$ cat src/rtl/tx_handshake_ctrl.sv
// tx_handshake_ctrl: stop-and-wait sender for the TSPIN link.
// Sends one packet, waits for a matching ACK, resends on timeout.
module tx_handshake_ctrl #(
  parameter int TIMEOUT_CYCLES = 100,
  parameter int MAX_RETRIES    = 3
) (
  input  logic clk,
  input  logic rst_l,
  input  logic send_req,
  output logic send_ready,
  output logic tx_start,
  output logic tx_seq_num,
  input  logic tx_done,
  input  logic ack_valid,
  input  logic ack_pid,
  input  logic ack_seq_num,
  output logic send_done,
  output logic send_fail,
  output logic [$clog2(MAX_RETRIES+1):0] retry_cnt
);

  localparam int TMR_W = $clog2(TIMEOUT_CYCLES);
  localparam int RTY_W = $clog2(MAX_RETRIES+1) + 1;
  localparam logic PID_ACK = 1'b1;

  typedef enum logic [1:0] {
    IDLE,
    SEND,
    WAIT_TX,
    WAIT_ACK
  } state_t;

  state_t           r_state;
  logic [TMR_W-1:0] r_tmr;
  logic [RTY_W-1:0] r_rty;
  logic             r_seq;
  logic             r_tx_start;
  logic             r_done;
  logic             r_fail;

  logic w_ack_match;
  logic w_timeout;
  logic w_can_retry;

  assign w_ack_match = ack_valid
                     & (ack_pid == PID_ACK)
                     & (ack_seq_num == r_seq);
  assign w_timeout   = (r_tmr == TMR_W'(TIMEOUT_CYCLES - 1));
  assign w_can_retry = (r_rty < RTY_W'(MAX_RETRIES));

  always_ff @(posedge clk or negedge rst_l) begin
    if (!rst_l) begin
      r_state    <= IDLE;
      r_tmr      <= '0;
      r_rty      <= '0;
      r_seq      <= 1'b0;
      r_tx_start <= 1'b0;
      r_done     <= 1'b0;
      r_fail     <= 1'b0;
    end else begin
      r_tx_start <= 1'b0;
      r_done     <= 1'b0;
      r_fail     <= 1'b0;
      unique case (r_state)
        IDLE: begin
          if (send_req) begin
            r_state    <= SEND;
            r_rty      <= '0;
            r_tx_start <= 1'b1;
          end
        end
        SEND: begin
          r_state <= WAIT_TX;
        end
        WAIT_TX: begin
          if (tx_done) begin
            r_state <= WAIT_ACK;
            r_tmr   <= '0;
          end
        end
        WAIT_ACK: begin
          r_tmr <= r_tmr + TMR_W'(1);
          // ACK beats timeout when both land in the same cycle
          if (w_ack_match) begin
            r_done  <= 1'b1;
            r_seq   <= ~r_seq;
            r_state <= IDLE;
          end else if (w_timeout) begin
            if (w_can_retry) begin
              r_rty      <= r_rty + RTY_W'(1);
              r_tx_start <= 1'b1;
              r_state    <= SEND;
            end else begin
              r_fail  <= 1'b1;
              r_state <= IDLE;
            end
          end
        end
        default: begin
          r_state <= IDLE;
        end
      endcase
    end
  end

  assign send_ready = (r_state == IDLE);
  assign tx_start   = r_tx_start;
  assign tx_seq_num = r_seq;
  assign send_done  = r_done;
  assign send_fail  = r_fail;
  assign retry_cnt  = r_rty;

endmodule

$ cat config.mk
export PLATFORM = asap7
export DESIGN_NAME = tx_handshake_ctrl
export DESIGN_NICKNAME = d
export VERILOG_FILES = /design/src/rtl/tx_handshake_ctrl.sv
export SDC_FILE = /design/constraint.sdc
export NUM_CORES = 1
export LEC_CHECK = 0
export ABC_CLOCK_PERIOD_IN_PS = 530
export BUFFER_PORTS_ARGS = -buffer_cell BUFx2_ASAP7_75t_R
export CORE_UTILIZATION = 60
export CORNER = TC
export CTS_CLUSTER_DIAMETER = 50
export CTS_CLUSTER_SIZE = 12
export DETAILED_ROUTE_END_ITERATION = 6
export GPL_TIMING_DRIVEN = 0
export PLACE_DENSITY = 0.84
export SLEW_MARGIN = 30
export SYNTH_ARGS = -nofsm -noshare
export SYNTH_HDL_FRONTEND = slang
export SYNTH_SLANG_ARGS = --single-unit
$ cat constraint.sdc
# times in ps, capacitances in fF
create_clock -name clk -period 530 [get_ports clk]
set_clock_uncertainty 20 [all_clocks]
set_input_delay 53 -clock clk [delete_from_list [all_inputs] [get_ports clk]]
set_output_delay 53 -clock clk [all_outputs]
set_load 5 [all_outputs]
$ cat asap7_excerpts/config.mk
# Some lines of asap7/config.mk
# A value set with ?= is a default, which the design's own settings replace.
export DONT_USE_CELLS          = *x1p*_ASAP7* *xp*_ASAP7*
export DONT_USE_CELLS          += SDF* ICG*
export IO_PLACER_H             ?= M4
export IO_PLACER_V             ?= M5
export MIN_ROUTING_LAYER       ?= M2
export MIN_CLK_ROUTING_LAYER   ?= M4
export MAX_ROUTING_LAYER       ?= M7
$ cat asap7_excerpts/tech.lef
# Some lines of asap7/lef/asap7_tech_1x_201209.lef
LAYER M2
  TYPE ROUTING ;
  DIRECTION HORIZONTAL ;
  WIDTH 0.018 ;
  PITCH 0.045 0.036 ;
END M2
LAYER M3
  TYPE ROUTING ;
  DIRECTION VERTICAL ;
  PITCH 0.036 ;
  WIDTH 0.018 ;
END M3
LAYER M4
  TYPE ROUTING ;
  DIRECTION HORIZONTAL ;
  PITCH 0.048 ;
  WIDTH 0.024 ;
END M4
LAYER M5
  TYPE ROUTING ;
  DIRECTION VERTICAL ;
  PITCH 0.048 ;
  WIDTH 0.024 ;
END M5
LAYER M6
  TYPE ROUTING ;
  DIRECTION HORIZONTAL ;
  PITCH 0.064 ;
  WIDTH 0.032 ;
END M6
LAYER M7
  TYPE ROUTING ;
  DIRECTION VERTICAL ;
  PITCH 0.064 ;
  WIDTH 0.032 ;
  TYPE ROUTING ;
  DIRECTION VERTICAL ;
END M7
# Some lines of asap7/lef/asap7sc7p5t_28_R_1x_220121a.lef
SITE asap7sc7p5t
  CLASS CORE ;
  SIZE 0.054 BY 0.270 ;
END asap7sc7p5t
$ cat asap7_excerpts/setRC.tcl
# Some lines of asap7/setRC.tcl
# Resistance in kohm and capacitance in fF, per um of wire. Final timing uses extracted values instead.
set_layer_rc -layer M2 -resistance 4.62311E-02 -capacitance 1.84542E-01
set_layer_rc -layer M3 -resistance 3.63251E-02 -capacitance 1.53955E-01
set_layer_rc -layer M4 -resistance 2.03083E-02 -capacitance 1.89434E-01
set_layer_rc -layer M5 -resistance 1.93005E-02 -capacitance 1.71593E-01
set_layer_rc -layer M6 -resistance 1.18619E-02 -capacitance 1.76146E-01
set_layer_rc -layer M7 -resistance 1.25311E-02 -capacitance 1.47030E-01
set_wire_rc -signal -resistance 3.23151E-02 -capacitance 1.73323E-01
set_wire_rc -clock -resistance 5.13971E-02 -capacitance 1.44549E-01
$ cat asap7_excerpts/cells.lib
/* Excerpt of the cell library that the flow read, with its values unchanged. It holds, for a
   selection of cell families, the type with the most total area after synthesis (run 1). Some cells
   of the worst setup path after layout (run 1) are included. Some of that path's arcs have their
   delay table, with only the index points near the path's slews and loads. The other tables are
   samples, cut to their first index points. Units and nominal conditions, the same in each file,
   are given once. Everything else is left out. */
/* asap7/lib/NLDM/asap7sc7p5t_AO_RVT_TT_nldm_211120.lib.gz */
library (asap7sc7p5t_AO_RVT_TT_nldm_211120) {
  delay_model : table_lookup;
  capacitive_load_unit (1,ff);
  leakage_power_unit : "1pW";
  time_unit : "1ps";
  voltage_unit : "1V";
  nom_temperature : 25;
  nom_voltage : 0.7;
  operating_conditions (PVT_0P7V_25C) {
    process : 1;
    temperature : 25;
    voltage : 0.7;
  }
  cell (AO21x1_ASAP7_75t_R) {
    area : 0.08748;
    leakage_power () {
      value : 121.333;
    }
    pin (Y) {
      direction : output;
      function : "(A1 * A2) + (B)";
    }
    pin (A1) {
      direction : input;
      capacitance : 0.556025;
    }
    pin (A2) {
      direction : input;
      capacitance : 0.57002;
    }
    pin (B) {
      direction : input;
      capacitance : 0.570737;
    }
  }
}
/* asap7/lib/NLDM/asap7sc7p5t_INVBUF_RVT_TT_nldm_220122.lib.gz */
library (asap7sc7p5t_INVBUF_RVT_TT_nldm_211120) {
  lu_table_template (delay_template_7x7_x1) {
    variable_1 : input_net_transition;
    variable_2 : total_output_net_capacitance;
  }
  cell (BUFx2_ASAP7_75t_R) {
    area : 0.0729;
    pin (Y) {
      direction : output;
      function : "A";
      timing () {
        related_pin : "A";
        timing_sense : positive_unate;
        timing_type : combinational;
        cell_fall (delay_template_7x7_x1) {
          index_1 ("10, 20");
          index_2 ("2.88, 5.76, 11.52");
          values ( \
            "23.2247, 28.4881, 38.1668", \
            "26.8191, 32.0155, 41.7962" \
          );
        }
      }
    }
    pin (A) {
      direction : input;
      capacitance : 0.534279;
    }
  }
  cell (INVx1_ASAP7_75t_R) {
    area : 0.04374;
    leakage_power () {
      value : 51.1588;
    }
    pin (Y) {
      direction : output;
      function : "!A";
    }
    pin (A) {
      direction : input;
      capacitance : 0.619928;
    }
  }
}
/* asap7/lib/NLDM/asap7sc7p5t_SEQ_RVT_TT_nldm_220123.lib */
library (asap7sc7p5t_SEQ_RVT_TT_nldm_220123) {
  lu_table_template (delay_template_7x7) {
    variable_1 : input_net_transition;
    variable_2 : total_output_net_capacitance;
  }
  power_lut_template (passive_power_template_7x1) {
    variable_1 : input_transition_time;
  }
  cell (DFFASRHQNx1_ASAP7_75t_R) {
    area : 0.37908;
    leakage_power () {
      value : 288.555;
    }
    pin (QN) {
      direction : output;
      function : "IQN";
      timing () {
        related_pin : "CLK";
        timing_sense : non_unate;
        timing_type : rising_edge;
        cell_fall (delay_template_7x7) {
          index_1 ("10, 20, 40, 80");
          index_2 ("0.72, 1.44");
          values ( \
            "54.0278, 59.8579", \
            "57.3852, 63.2169", \
            "63.0432, 68.8819", \
            "71.2421, 77.1001" \
          );
        }
      }
    }
    pin (CLK) {
      direction : input;
      capacitance : 0.462899;
      internal_power () {
        when : "(!D * !RESETN * !SETN * !QN)";
        rise_power (passive_power_template_7x1) {
          index_1 ("5, 10");
          values ( \
            "0.267014, 0.264108" \
          );
        }
      }
    }
    pin (D) {
      direction : input;
      capacitance : 0.561679;
    }
    pin (RESETN) {
      direction : input;
      capacitance : 0.73979;
    }
    pin (SETN) {
      direction : input;
      capacitance : 1.07945;
    }
    ff (IQN,IQNN) {
      clear : "!SETN";
      clocked_on : "CLK";
      next_state : "!D";
      preset : "!RESETN";
    }
  }
}
/* asap7/lib/NLDM/asap7sc7p5t_SIMPLE_RVT_TT_nldm_211120.lib.gz */
library (asap7sc7p5t_SIMPLE_RVT_TT_nldm_211120) {
  lu_table_template (delay_template_7x7_x1) {
    variable_1 : input_net_transition;
    variable_2 : total_output_net_capacitance;
  }
  cell (AND2x2_ASAP7_75t_R) {
    area : 0.08748;
    pin (Y) {
      direction : output;
      function : "(A * B)";
      timing () {
        related_pin : "A";
        timing_sense : positive_unate;
        timing_type : combinational;
        cell_fall (delay_template_7x7_x1) {
          index_1 ("10, 20, 40, 80");
          index_2 ("1.44, 2.88");
          values ( \
            "21.725, 24.9537", \
            "25.4196, 28.5315", \
            "32.0602, 35.2617", \
            "42.0096, 45.4473" \
          );
        }
      }
    }
    pin (A) {
      direction : input;
      capacitance : 0.483326;
    }
    pin (B) {
      direction : input;
      capacitance : 0.526322;
    }
  }
}
After elaboration in Yosys (flattened, before gate mapping) --
Index checks and enable logic that the tools add are counted.
Storage, ports and cells: word-level logic and storage cells 55, output and inout port bits 8, flip-flop bits (word level) 16
Cells by class: muxes and demuxes 24, equal/unequal tests 11, add/subtract/negate cells 2, bitwise gates (word level) 3, reductions and logical operators 7, magnitude comparators 1
Operators with widths (number):
- 7-bit case mux with 2 select lines | 1
- 3-bit two-way mux | 4
- 1-bit two-way mux | 11
- 2-bit != test, second input constant | 5
- 2-bit two-way mux | 4
- 2-bit case mux with 4 select lines | 1
- 7-bit by 1-bit adder with 7-bit output, second input constant | 1
- 7-bit equality test, second input constant | 1
- 7-bit two-way mux | 1
- 3-bit case mux with 2 select lines | 1
- 5-bit AND reduction | 1
- 2-bit equality test, second input constant | 2
- 2-bit AND reduction | 2
- 2-bit nonzero test | 2
- 3-bit by 1-bit adder with 3-bit output, second input constant | 1
- 3-bit by 2-bit less-than comparator with 1-bit output, second input constant | 1
- 3-bit != test, second input constant | 1
- 3-bit AND reduction | 1
- 1-bit bitwise AND | 2
- 2-bit by 1-bit equality test with 1-bit output, second input constant | 1
- 2-bit logical NOT | 1
- 1-bit case mux with 2 select lines | 1
- 1-bit equality test | 1
- 1-bit inverter | 1

Depth between registers and ports, before layout --
Gate-level depths: netlist (run 1).
word-level depth 5, gate-level depth with buffers 6, mapped depth without buffers 4

Least setup slack after synthesis (run 1) --
Ideal clock, no wire load.
path type flip-flop to flip-flop, start point register r_tmr[0], end point register r_tmr[5], cell stages (with the launch flop) 6, data arrival time 201.2 ps, period minus slack after synthesis 249.1 ps, slack 280.9 ps, path through DFFASRHQNx1 BUFx6f OR4x1 OR4x1 OA21x2 OAI22x1
On the way: word-level cells in the longest chain between the ends 2
Ends and longest elaborated chain:
- start: declaration | line 34 | logic [TMR_W-1:0] r_tmr;
- start signal: assignment | line 82 | r_tmr <= r_tmr + TMR_W'(1);
- 7-bit by 1-bit adder with 7-bit output | line 82
- 7-bit case mux with 2 select lines | line 64 | unique case (r_state)
No other way between the ends. A chain may end at the register's enable or synchronous reset.

Final worst setup path (run 1) --
start point register r_state[0], end point output port send_ready
On the way: word-level cells in the longest chain between the ends 1
Ends and longest elaborated chain:
- start: declaration | line 33 | state_t r_state;
- start signal: assignment | line 53 | r_state <= IDLE;
- start signal: assignment | line 67 | r_state <= SEND;
- start signal: assignment | line 73 | r_state <= WAIT_TX;
- 2-bit logical NOT | line 106 | assign send_ready = (r_state == IDLE);
- end: declaration | line 10 | output logic send_ready,
No other way between the ends.

Use of the excerpt's cells after synthesis (run 1) --
Cells by type:
- DFFASRHQNx1 | number 16, area of all instances 6.065 um^2
- AO21x1 | number 10, area of all instances 0.875 um^2
- INVx1 | number 18, area of all instances 0.787 um^2
- AND2x2 | number 4, area of all instances 0.350 um^2
- BUFx2 | number 2, area of all instances 0.146 um^2
- types not in the excerpt (23) | number 44, area of all instances 4.768 um^2
- all cells | number 94, area of all instances 12.991 um^2

Worst setup path after layout (run 1), arc by arc --
Loads are pin plus wire capacitance. Wire resistance can move a delay away from a plain table lookup.
Start of the path: path type flip-flop to output port, clock arrival at the launching flip-flop 42.2 ps
Arc by arc:
- DFFASRHQNx1 | pins CLK to QN, transitions rise to fall, wire delay to the input 0.0 ps, slew at the input 26.1 ps, fanout 1, output load 0.54 fF, cell delay 57.7 ps, arrival at the output 99.9 ps
- BUFx2 | pins A to Y, transitions fall to fall, wire delay to the input 0.0 ps, slew at the input 19.2 ps, fanout 9, output load 8.60 fF, cell delay 35.4 ps, arrival at the output 135.3 ps
- AND2x2 | pins A to Y, transitions fall to fall, wire delay to the input 0.9 ps, slew at the input 36.2 ps, fanout 3, output load 2.25 fF, cell delay 32.5 ps, arrival at the output 168.7 ps
- BUFx2 | pins A to Y, transitions fall to fall, wire delay to the input 0.1 ps, slew at the input 13.4 ps, fanout 1, output load 5.17 fF, cell delay 28.3 ps, arrival at the output 197.1 ps
At the end point: data arrival time 197.7 ps, required time 457.0 ps, slack 259.3 ps

==> results.toml, run 1 <==
[timing]
fin_ws_ps = 259.3
rsz0062_at_grt = "false"
worst-slew-pin-transition_ps = 78.40
fin_crit_sh = 0.5107
setup_viol = 0
slew_viol_final = 0
fmax_mhz = 3694
min_period_ps = 270.7
fin_tns_setup_ps = 0
hold_violations = 0
slew_headroom = 0.7550

[die]
die_h_um = 6.653
die_area_um2 = 44.26
num_rows = 16
die_w_um = 6.653
io_pins = 15
core_um2 = 19.83
start_util = 0.6552

[clocking]
cts_resized = 0
clkSinkCount = 16
worstSkewPairLatency_ps = 42
htree_levels = 1
cts_buffer_depth = 2
cts_setup_buffers = 0
clk_pin_slew_worst_paths_ps = 26
cts_root_buf = "BUFx2"
cts_buffers = 3
tritoncts = "built"

[critical_path]
critPathArrivalTime_ps = 198
start_kind = "flop"
regToRegSetupSlack_ps = 272
endpoint = "send_ready"
critPathLaunch = "r_state[0]"
cp_top_family = "buffers and inverters"
crit_fanout = 9
slowest_delay_ps = 58
required_ps = 457
r2r_end = "retry_cnt[0]"
cp-end-kind = "output port"
critPathBufInv = 2
cp.depth = 3
reg2reg_from = "r_tmr[0]"
cpMostUsedCell = "BUFx2"
path_class = "reg -> out"
ff2ff_path_depth = 5
path_cells = "BUFx2, AND2x2, BUFx2"
critPathSlowestCell = "DFFASRHQNx1"

[detailed_routing]
finalWirelength_um = 209
drc = 0
drt-wirelength-per-cell_um = 1.314
antenna_left = 0
num_vias = 935
viasPerCell = 5.881
drtIter0Drc = 19
first_pass_iters = 2

[outcome]
status = "finished clean"

[cells_and_area]
fin_nets = 136
utilization = 0.8015
drive_above_1_share = 0.2756
areaGrowthSynthToFinish_pct = 22.33
diodes = 0
instances_no_fill = 159

[power]
power_mw = 0.1384
power_density_mw_per_mm2 = 8707
leakage_nw = 10.54
ir_drop_v = 0.003300

[yosys]
synth_ff_type = "DFFASRHQNx1"
synthTopCellsByArea = "DFFASRHQNx1 47%, AO21x1 6.7%, INVx1 6.1%"
synth_top_area_cell = "DFFASRHQNx1"
syn_inst = 94
synth_top_area_frac = 0.4669
syn_area_per_cell_um2 = 0.1382
ys_types = 28
ys_ff_latch = 16
async_flop_share = 1.000
seq_area_frac_synth = 0.4669
yosysMostFrequentCell = "INVx1"
netlist_top_cells_count = "18 x INVx1, 16 x DFFASRHQNx1, 10 x AO21x1"
yosys_warnings = 1
syn_area_um2 = 12.99

[place]
place_inst = 155
portBuffers = 14
gp_congestion = 0.4992
dp_hpwl_um = 164.7
place_ws_ps = 275.2

[job]
maxCapViolations = 0

[min_path]
min_path_type = "in -> async"

[grt]
grt_pass1_wl_um = 358
grt_max_degree = 17
grt_use_total = 0.06464
overflow = 0
grt_pass1_vias = 882
[cell type report]
class,count,area (um2)
tie cells,16,0.6998
well taps,32,0.9331
repair buffers,15,1.094
flip-flops and latches,16,6.065
inverters,18,0.7873
clock buffers,3,0.2187
plain buffers,4,0.3791
fillers,106,3.937
multi-input cells,55,5.715
[per-stage QoR]
| step | hold slack, ps | instance area (um2) |
|---|---|---|
| floorplan | 11.84 | 13.65 |
| global placement | 39.97 | 15.60 |
| detailed placement | 41.90 | 15.60 |
| CTS | 8.371 | 15.89 |
| global route | 7.416 | 15.89 |
| finish | 6.787 | 15.89 |
[timing repair]
item	CTS	global route
setup endpoints to repair	0	0
hold buffers	1	0
hold endpoints to repair	16	0
[flip-flops by register name, indices dropped and copies added, names as in the netlist]
signal and count:
r_state 2, r_tmr 7, retry_cnt 3, send_done 1, send_fail 1, tx_seq_num 1
tx_start 1
[worst min-delay path by stage]
| stage | slack, ps | from | cells after the start | endpoint |
|---|---|---|---|---|
| 3_3_place_gp | 40 | retry_cnt[1] | 1 | retry_cnt[1] |
| 6_report | 7 | rst_l | 2 | tx_seq_num |
| 5_1_grt | 7 | rst_l | 2 | send_done |
| 4_1_cts | 8 | rst_l | 2 | tx_seq_num |
| 2_1_floorplan | 12 | rst_l | 0 | r_state[0] |
| 3_5_place_dp | 42 | retry_cnt[1] | 1 | retry_cnt[1] |
[power breakdown]
group / leakage [nW] / internal (mW) / total [mW] / switching (mW)
Clock: 0.205 / 0.00589 / 0.0161 / 0.0102
Sequential: 2.44 / 0.0384 / 0.0458 / 0.00735
Combinational: 7.90 / 0.0318 / 0.0765 / 0.0446
[per-layer routing]
layer | up-vias | wire, um | part of all wire | track usage
M5 | 0 | 11 | 0.053 | 0.03479
M1 | 363 | - | - | -
M3 | 51 | 105 | 0.50 | 0.1293
M7 | - | 0 | 0 | 0
M2 | 510 | 72 | 0.34 | 0.1307
M4 | 11 | 19 | 0.091 | 0.02427
M6 | 0 | 0 | 0 | 0
[cells in the final DEF (no fill, tap or decap), types with 3 or more instances in the layout]
master       Yosys  layout
AND3x1           5       5
BUFx2            2      20
NAND2x1          3       3
NOR2x1           6       6
AO21x1          10      10
INVx1           18      18
AND2x2           4       4
TIEHIx1          1      16
OR4x1            3       3
DFFASRHQNx1     16      16
OA21x2           3       3
[kinds of logic (layout without fill, tap and decap cells)]
kind of cell	count (synthesis)	in the layout	share of synthesized area
AO/OA/AOI/OAI	22	22	0.1829
XOR/XNOR	2	2	0.02469
buffers and inverters	22	40	0.08979
flip-flops	16	16	0.4669
other	1	16	0.003367
AND/OR/NAND/NOR	31	31	0.2323
(Power assumes the default switching activity.)
==> run 2, diff against run 1 <==
ABC_CLOCK_PERIOD_IN_PS = 260   (was 530)
CORE_UTILIZATION = 56   (was 60)
PLACE_DENSITY = 0.79   (was 0.84)
clock period = 260 ps   (was 530 ps; I/O delays follow)
==> run 2 against run 1 <==
Global-route usage is 0.080 points lower; wire length rose by 3.8%; first-iteration DRC count increased by 110%; final cell count rose by 5.0%; clock power is 100% higher; utilization is 5.0 points lower; count of clock-buffer cells in the layout did not move; critical path type is now reg -> reg; largest power group unchanged.
==> results.toml, run 2 (same netlist as run 1, synthesis figures left out) <==
[grt]
grt_use_total = 0.06385
grt_pass1_vias = 858
grt_max_degree = 17
overflow = 0
grt_pass1_wl_um = 357

[clocking]
cts_buffer_depth = 2
cts_setup_buffers = 0
worstSkewPairLatency_ps = 42
clkSinkCount = 16
cts_root_buf = "BUFx2"
cts_buffers = 3
cts_resized = 0
htree_levels = 1
tritoncts = "built"
clk_pin_slew_worst_paths_ps = 26

[power]
leakage_nw = 10.95
power_density_mw_per_mm2 = 17280
ir_drop_v = 0.006864

[cells_and_area]
layout_common_cells = "26 x BUFx2, 18 x INVx1, 16 x DFFASRHQNx1, 16 x TIEHIx1, 10 x AO21x1"
regMostFlops = "r_tmr"
diodes = 0
fill_cells = 118
instances_no_fill = 167
final_common_cell = "BUFx2"
drive_above_1_share = 0.3083
areaGrowthSynthToFinish_pct = 26.15
fin_nets = 142
largest_register_ffs = 7

[detailed_routing]
drtIter0Drc = 40
first_pass_iters = 3
drc = 0
drt-wirelength-per-cell_um = 1.299
finalWirelength_um = 217
viasPerCell = 5.557
antenna_left = 0
num_vias = 928

[timing]
fin_tns_setup_ps = 0
fmax_mhz = 3942
slew_headroom = 0.7779
rsz0062_at_grt = "false"
min_period_ps = 253.7
setup_viol = 0
slew_viol_final = 0
worst-slew-pin-transition_ps = 71.09
fin_crit_sh = 0.9756
hold_slack_ps = 1.426
fin_ws_ps = 6.334
hold_violations = 0

[die]
num_rows = 17
core_um2 = 21.81
die_area_um2 = 46.46
io_pins = 15
start_util = 0.5956
die_h_um = 6.816
die_w_um = 6.816

[place]
portBuffers = 14
gp_congestion = 0.4914
place_ws_ps = 5.058
dp_hpwl_um = 166.1
place_inst = 157

[critical_path]
critPathArrivalTime_ps = 257
start_kind = "flop"
path_class = "reg -> reg"
crit_fanout = 5
required_ps = 263
cp-end-kind = "flop"

[min_path]
min_path_type = "in -> reg"

[job]
maxCapViolations = 0

[outcome]
status = "finished clean"
[run 2: cell count changes in the layout (fill, tap and decap cells not counted), sizes merged]
cell,change
BUF,+6
[run 2: path summary, 6_finish.rpt]
path,slack (ps),cells after the start,to,from
min in group asynchronous,15,4,send_done,rst_l
max in group asynchronous,182,4,r_tmr[4],rst_l
setup reg to reg,6,4,r_tmr[5],r_tmr[2]
setup / recovery,6,4,r_tmr[5],r_tmr[2]
hold / removal,1,3,send_done,ack_valid
hold reg to reg,41,1,retry_cnt[1],retry_cnt[1]
[run 2: layer usage]
metal / vias up / wire [um] / track usage
M7: - / 0 / 0
M1: 375 / - / -
M2: 501 / 75 / 0.1303
M3: 41 / 111 / 0.1324
M4: 11 / 19 / 0.01811
M6: 0 / 0 / 0
M5: 0 / 10 / 0.03317
[run 2: layout make-up]
| class | instances | area, um2 | area share |
|---|---|---|---|
| Sequential cell | 16 | 6.065 | 0.3701 |
| Multi-Input combinational cell | 55 | 5.715 | 0.3488 |
| Timing Repair Buffer | 21 | 1.531 | 0.09342 |
| Tap cell | 34 | 0.9914 | 0.06050 |
| Inverter | 18 | 0.7873 | 0.04804 |
| Tie cell | 16 | 0.6998 | 0.04270 |
| Buffer | 4 | 0.3791 | 0.02313 |
| Clock buffer | 3 | 0.2187 | 0.01335 |
[run 2: per-stage QoR]
stage / total power, mW / instance area (um2) / util
after CTS: 0.2828 / 16.24 / 0.7447
after detailed placement: 0.2502 / 15.66 / 0.7179
final: 0.2833 / 16.39 / 0.7513
after floorplan: 0.2257 / 13.65 / -
after global placement: 0.2481 / 15.66 / 0.7179
after global routing: 0.2927 / 16.39 / 0.7513
[run 2: repair_timing]
| action | 4_1_cts | 5_1_grt |
|---|---|---|
| hold endpoints to repair | 18 | 2 |
| hold buffers | 5 | 2 |
| setup endpoints to repair | 0 | 0 |
[run 2: worst max-delay path, cell delays in order, from the launching register on]
cell,delay [ps]
DFFASRHQNx1,81
OR4x1,57
OR4x1,42
OA21x2,20
OAI22x1,14
[run 2: where the power goes]
part / internal (mW) / total, mW / switching [mW] / leakage [nW]
logic: 0.0660 / 0.157 / 0.0909 / 8.31
clock network: 0.0120 / 0.0327 / 0.0207 / 0.205
registers: 0.0784 / 0.0937 / 0.0153 / 2.44
==> run 3, diff against run 2 <==
--- a/config.mk
+++ b/config.mk
@@ -7,5 +7,5 @@
 export LEC_CHECK = 0
-export ABC_CLOCK_PERIOD_IN_PS = 260
+export ABC_CLOCK_PERIOD_IN_PS = 220
 export BUFFER_PORTS_ARGS = -buffer_cell BUFx2_ASAP7_75t_R
-export CORE_UTILIZATION = 56
+export CORE_UTILIZATION = 50
 export CORNER = TC
@@ -15,3 +15,3 @@
 export GPL_TIMING_DRIVEN = 0
-export PLACE_DENSITY = 0.79
+export PLACE_DENSITY = 0.74
 export SLEW_MARGIN = 30
==> constraint.sdc (replaced) <==
# times in ps, capacitances in fF
create_clock -name clk -period 220 [get_ports clk]
set_clock_uncertainty 20 [all_clocks]
set_input_delay 55 -clock clk [delete_from_list [all_inputs] [get_ports clk]]
set_output_delay 55 -clock clk [all_outputs]
set_load 5 [all_outputs]
==> run 3 against run 2 <==
The flow now finishes with violations (negative setup slack); total power up 53%; largest power group unchanged; sequential share of layout area down 4.5 points; clock power up 20%; critical path type unchanged; largest cell class is now multi-input combinational cells.
==> results.toml, run 3 (same netlist as run 1, synthesis figures left out) <==
[die]
die_h_um = 7.097
die_w_um = 7.097
core_um2 = 24.41
die_area_um2 = 50.37
num_rows = 18
start_util = 0.5323
io_pins = 15

[power]
clockPowerShare = 0.090
leakage_nw = 15.51
power_frac_seq = 0.254
power_mw = 0.4345
ir_drop_v = 0.01343
p_int_mw = 0.2590
power_frac_comb = 0.655
swShare = 0.4040
power.switching_mw = 0.1755
power_density_mw_per_mm2 = 23270

[min_path]
min_path_type = "in -> async"

[clocking]
clkSinkCount = 16
clk_pin_slew_worst_paths_ps = 27
tritoncts = "built"
htree_levels = 1
worstSkewPairLatency_ps = 44
cts_buffers = 3
cts_buffer_depth = 2
cts_root_buf = "BUFx2"

[detailed_routing]
viasPerCell = 5.696
drt-wirelength-per-cell_um = 1.381
finalWirelength_um = 250
wl_m3_um = 130
wl_m2_um = 82
wl_m4_um = 24
drtIter0Drc = 25
drc = 0
num_vias = 1031
antenna_left = 0
first_pass_iters = 2

[critical_path]
cpMostUsedCell = "OR4x1"
path_cells = "BUFx6f, OR4x1, OR4x1, OA21x2, OAI22x1"
path_class = "reg -> reg"
critPathArrivalTime_ps = 255
start_kind = "flop"
cp-end-kind = "flop"
cp_top_family = "simple AND/OR/NAND/NOR gates"
crit_fanout = 7
slowest_delay_ps = 64
r2r_end = "r_tmr[5]"
reg2reg_from = "r_tmr[0]"
regToRegSetupSlack_ps = -30
required_ps = 226
critPathBufInv = 1
ff2ff_path_depth = 5
critPathSlowestCell = "DFFASRHQNx1"

[cells_and_area]
drive_above_1_share = 0.4000
layout_common_cells = "21 x BUFx3, 18 x INVx1, 16 x DFFASRHQNx1, 16 x TIEHIx1, 10 x BUFx2"
instances_no_fill = 181
regMostFlops = "r_tmr"
utilization = 0.7652
largest_register_ffs = 7
final_common_cell = "BUFx3"
fin_nets = 154
diodes = 0
areaGrowthSynthToFinish_pct = 43.77

[place]
portBuffers = 14
place_inst = 159
place_ws_ps = -33.15
gp_congestion = 0.5253
dp_hpwl_um = 169.5

[timing]
worst-slew-pin-transition_ps = 68.60
fin_crit_sh = 1.136
fin_tns_setup_ps = -234.1
hold_violations = 0
setup_viol = 15
fmax_mhz = 4001
rsz0062_at_grt = "true"
slew_headroom = 0.7856
fin_ws_ps = -29.94
min_period_ps = 249.9
slew_viol_final = 0

[job]
maxCapViolations = 0

[grt]
grt_pass1_vias = 974
grt_pass1_wl_um = 418
grt_use_total = 0.06720
overflow = 0
grt_max_degree = 17

[outcome]
status = "finished, violations left"
violations = "negative setup slack"
run 3: worst max-delay path by stage:
| stage | cells past startpoint | slack, ps | endpoint | start |
|---|---|---|---|---|
| 6_report | 5 | -30 | r_tmr[5] | r_tmr[0] |
| 5_1_grt | 5 | -35 | r_tmr[5] | r_tmr[0] |
| 4_1_cts | 4 | -32 | r_tmr[5] | r_tmr[1] |
| 3_5_place_dp | 4 | -33 | r_tmr[5] | r_tmr[2] |
| 3_3_place_gp | 4 | -31 | r_tmr[5] | r_tmr[2] |
| 2_1_floorplan | 4 | -24 | r_tmr[5] | r_tmr[2] |
run 3: metrics by stage:
stage | hold slack (ps) | area (um2)
detailed placement | 41.16 | 15.72
global route | 7.538 | 18.68
global placement | 40.14 | 15.72
CTS | 7.890 | 17.89
floorplan | 13.84 | 13.65
finish | 7.674 | 18.68
run 3: routing by layer:
metal / vias to the layer above / part of all wire / GRT usage
M7: - / 0 / 0
M6: 0 / 0 / 0
M5: 0 / 0.048 / 0.03498
M4: 14 / 0.096 / 0.01920
M3: 69 / 0.52 / 0.1469
M2: 549 / 0.33 / 0.1262
M1: 399 / - / -
run 3: layout make-up:
type / instances / area [um2]
multi-input combinational: 55 / 6.080
sequential: 16 / 6.065
fill: 114 / 5.730
timing repair buffer: 35 / 3.485
tap: 36 / 1.050
inverter: 18 / 0.7873
tie: 16 / 0.6998
buffer: 2 / 0.2916
clock buffer: 3 / 0.2187
run 3: repair_timing:
action | CTS | global route
endpoints found under the hold margin | 16 | 0
resized for setup | 24 | 8
hold buffers | 1 | 0
cloned | 1 | 0
pin swaps | 9 | 8
setup buffers | 12 | 7
setup endpoints to repair | 16 | 21
run 3: power by group through the flow:
| stage | clock network, mW | logic, mW | registers, mW |
|---|---|---|---|
| 2_1_floorplan | 0 | 0.157 | 0.110 |
| 3_3_place_gp | 0 | 0.181 | 0.112 |
| 3_5_place_dp | 0 | 0.183 | 0.113 |
| 4_1_cts | 0.0406 | 0.263 | 0.109 |
| 5_1_grt | 0.0433 | 0.296 | 0.112 |
| 6_report | 0.0393 | 0.285 | 0.111 |
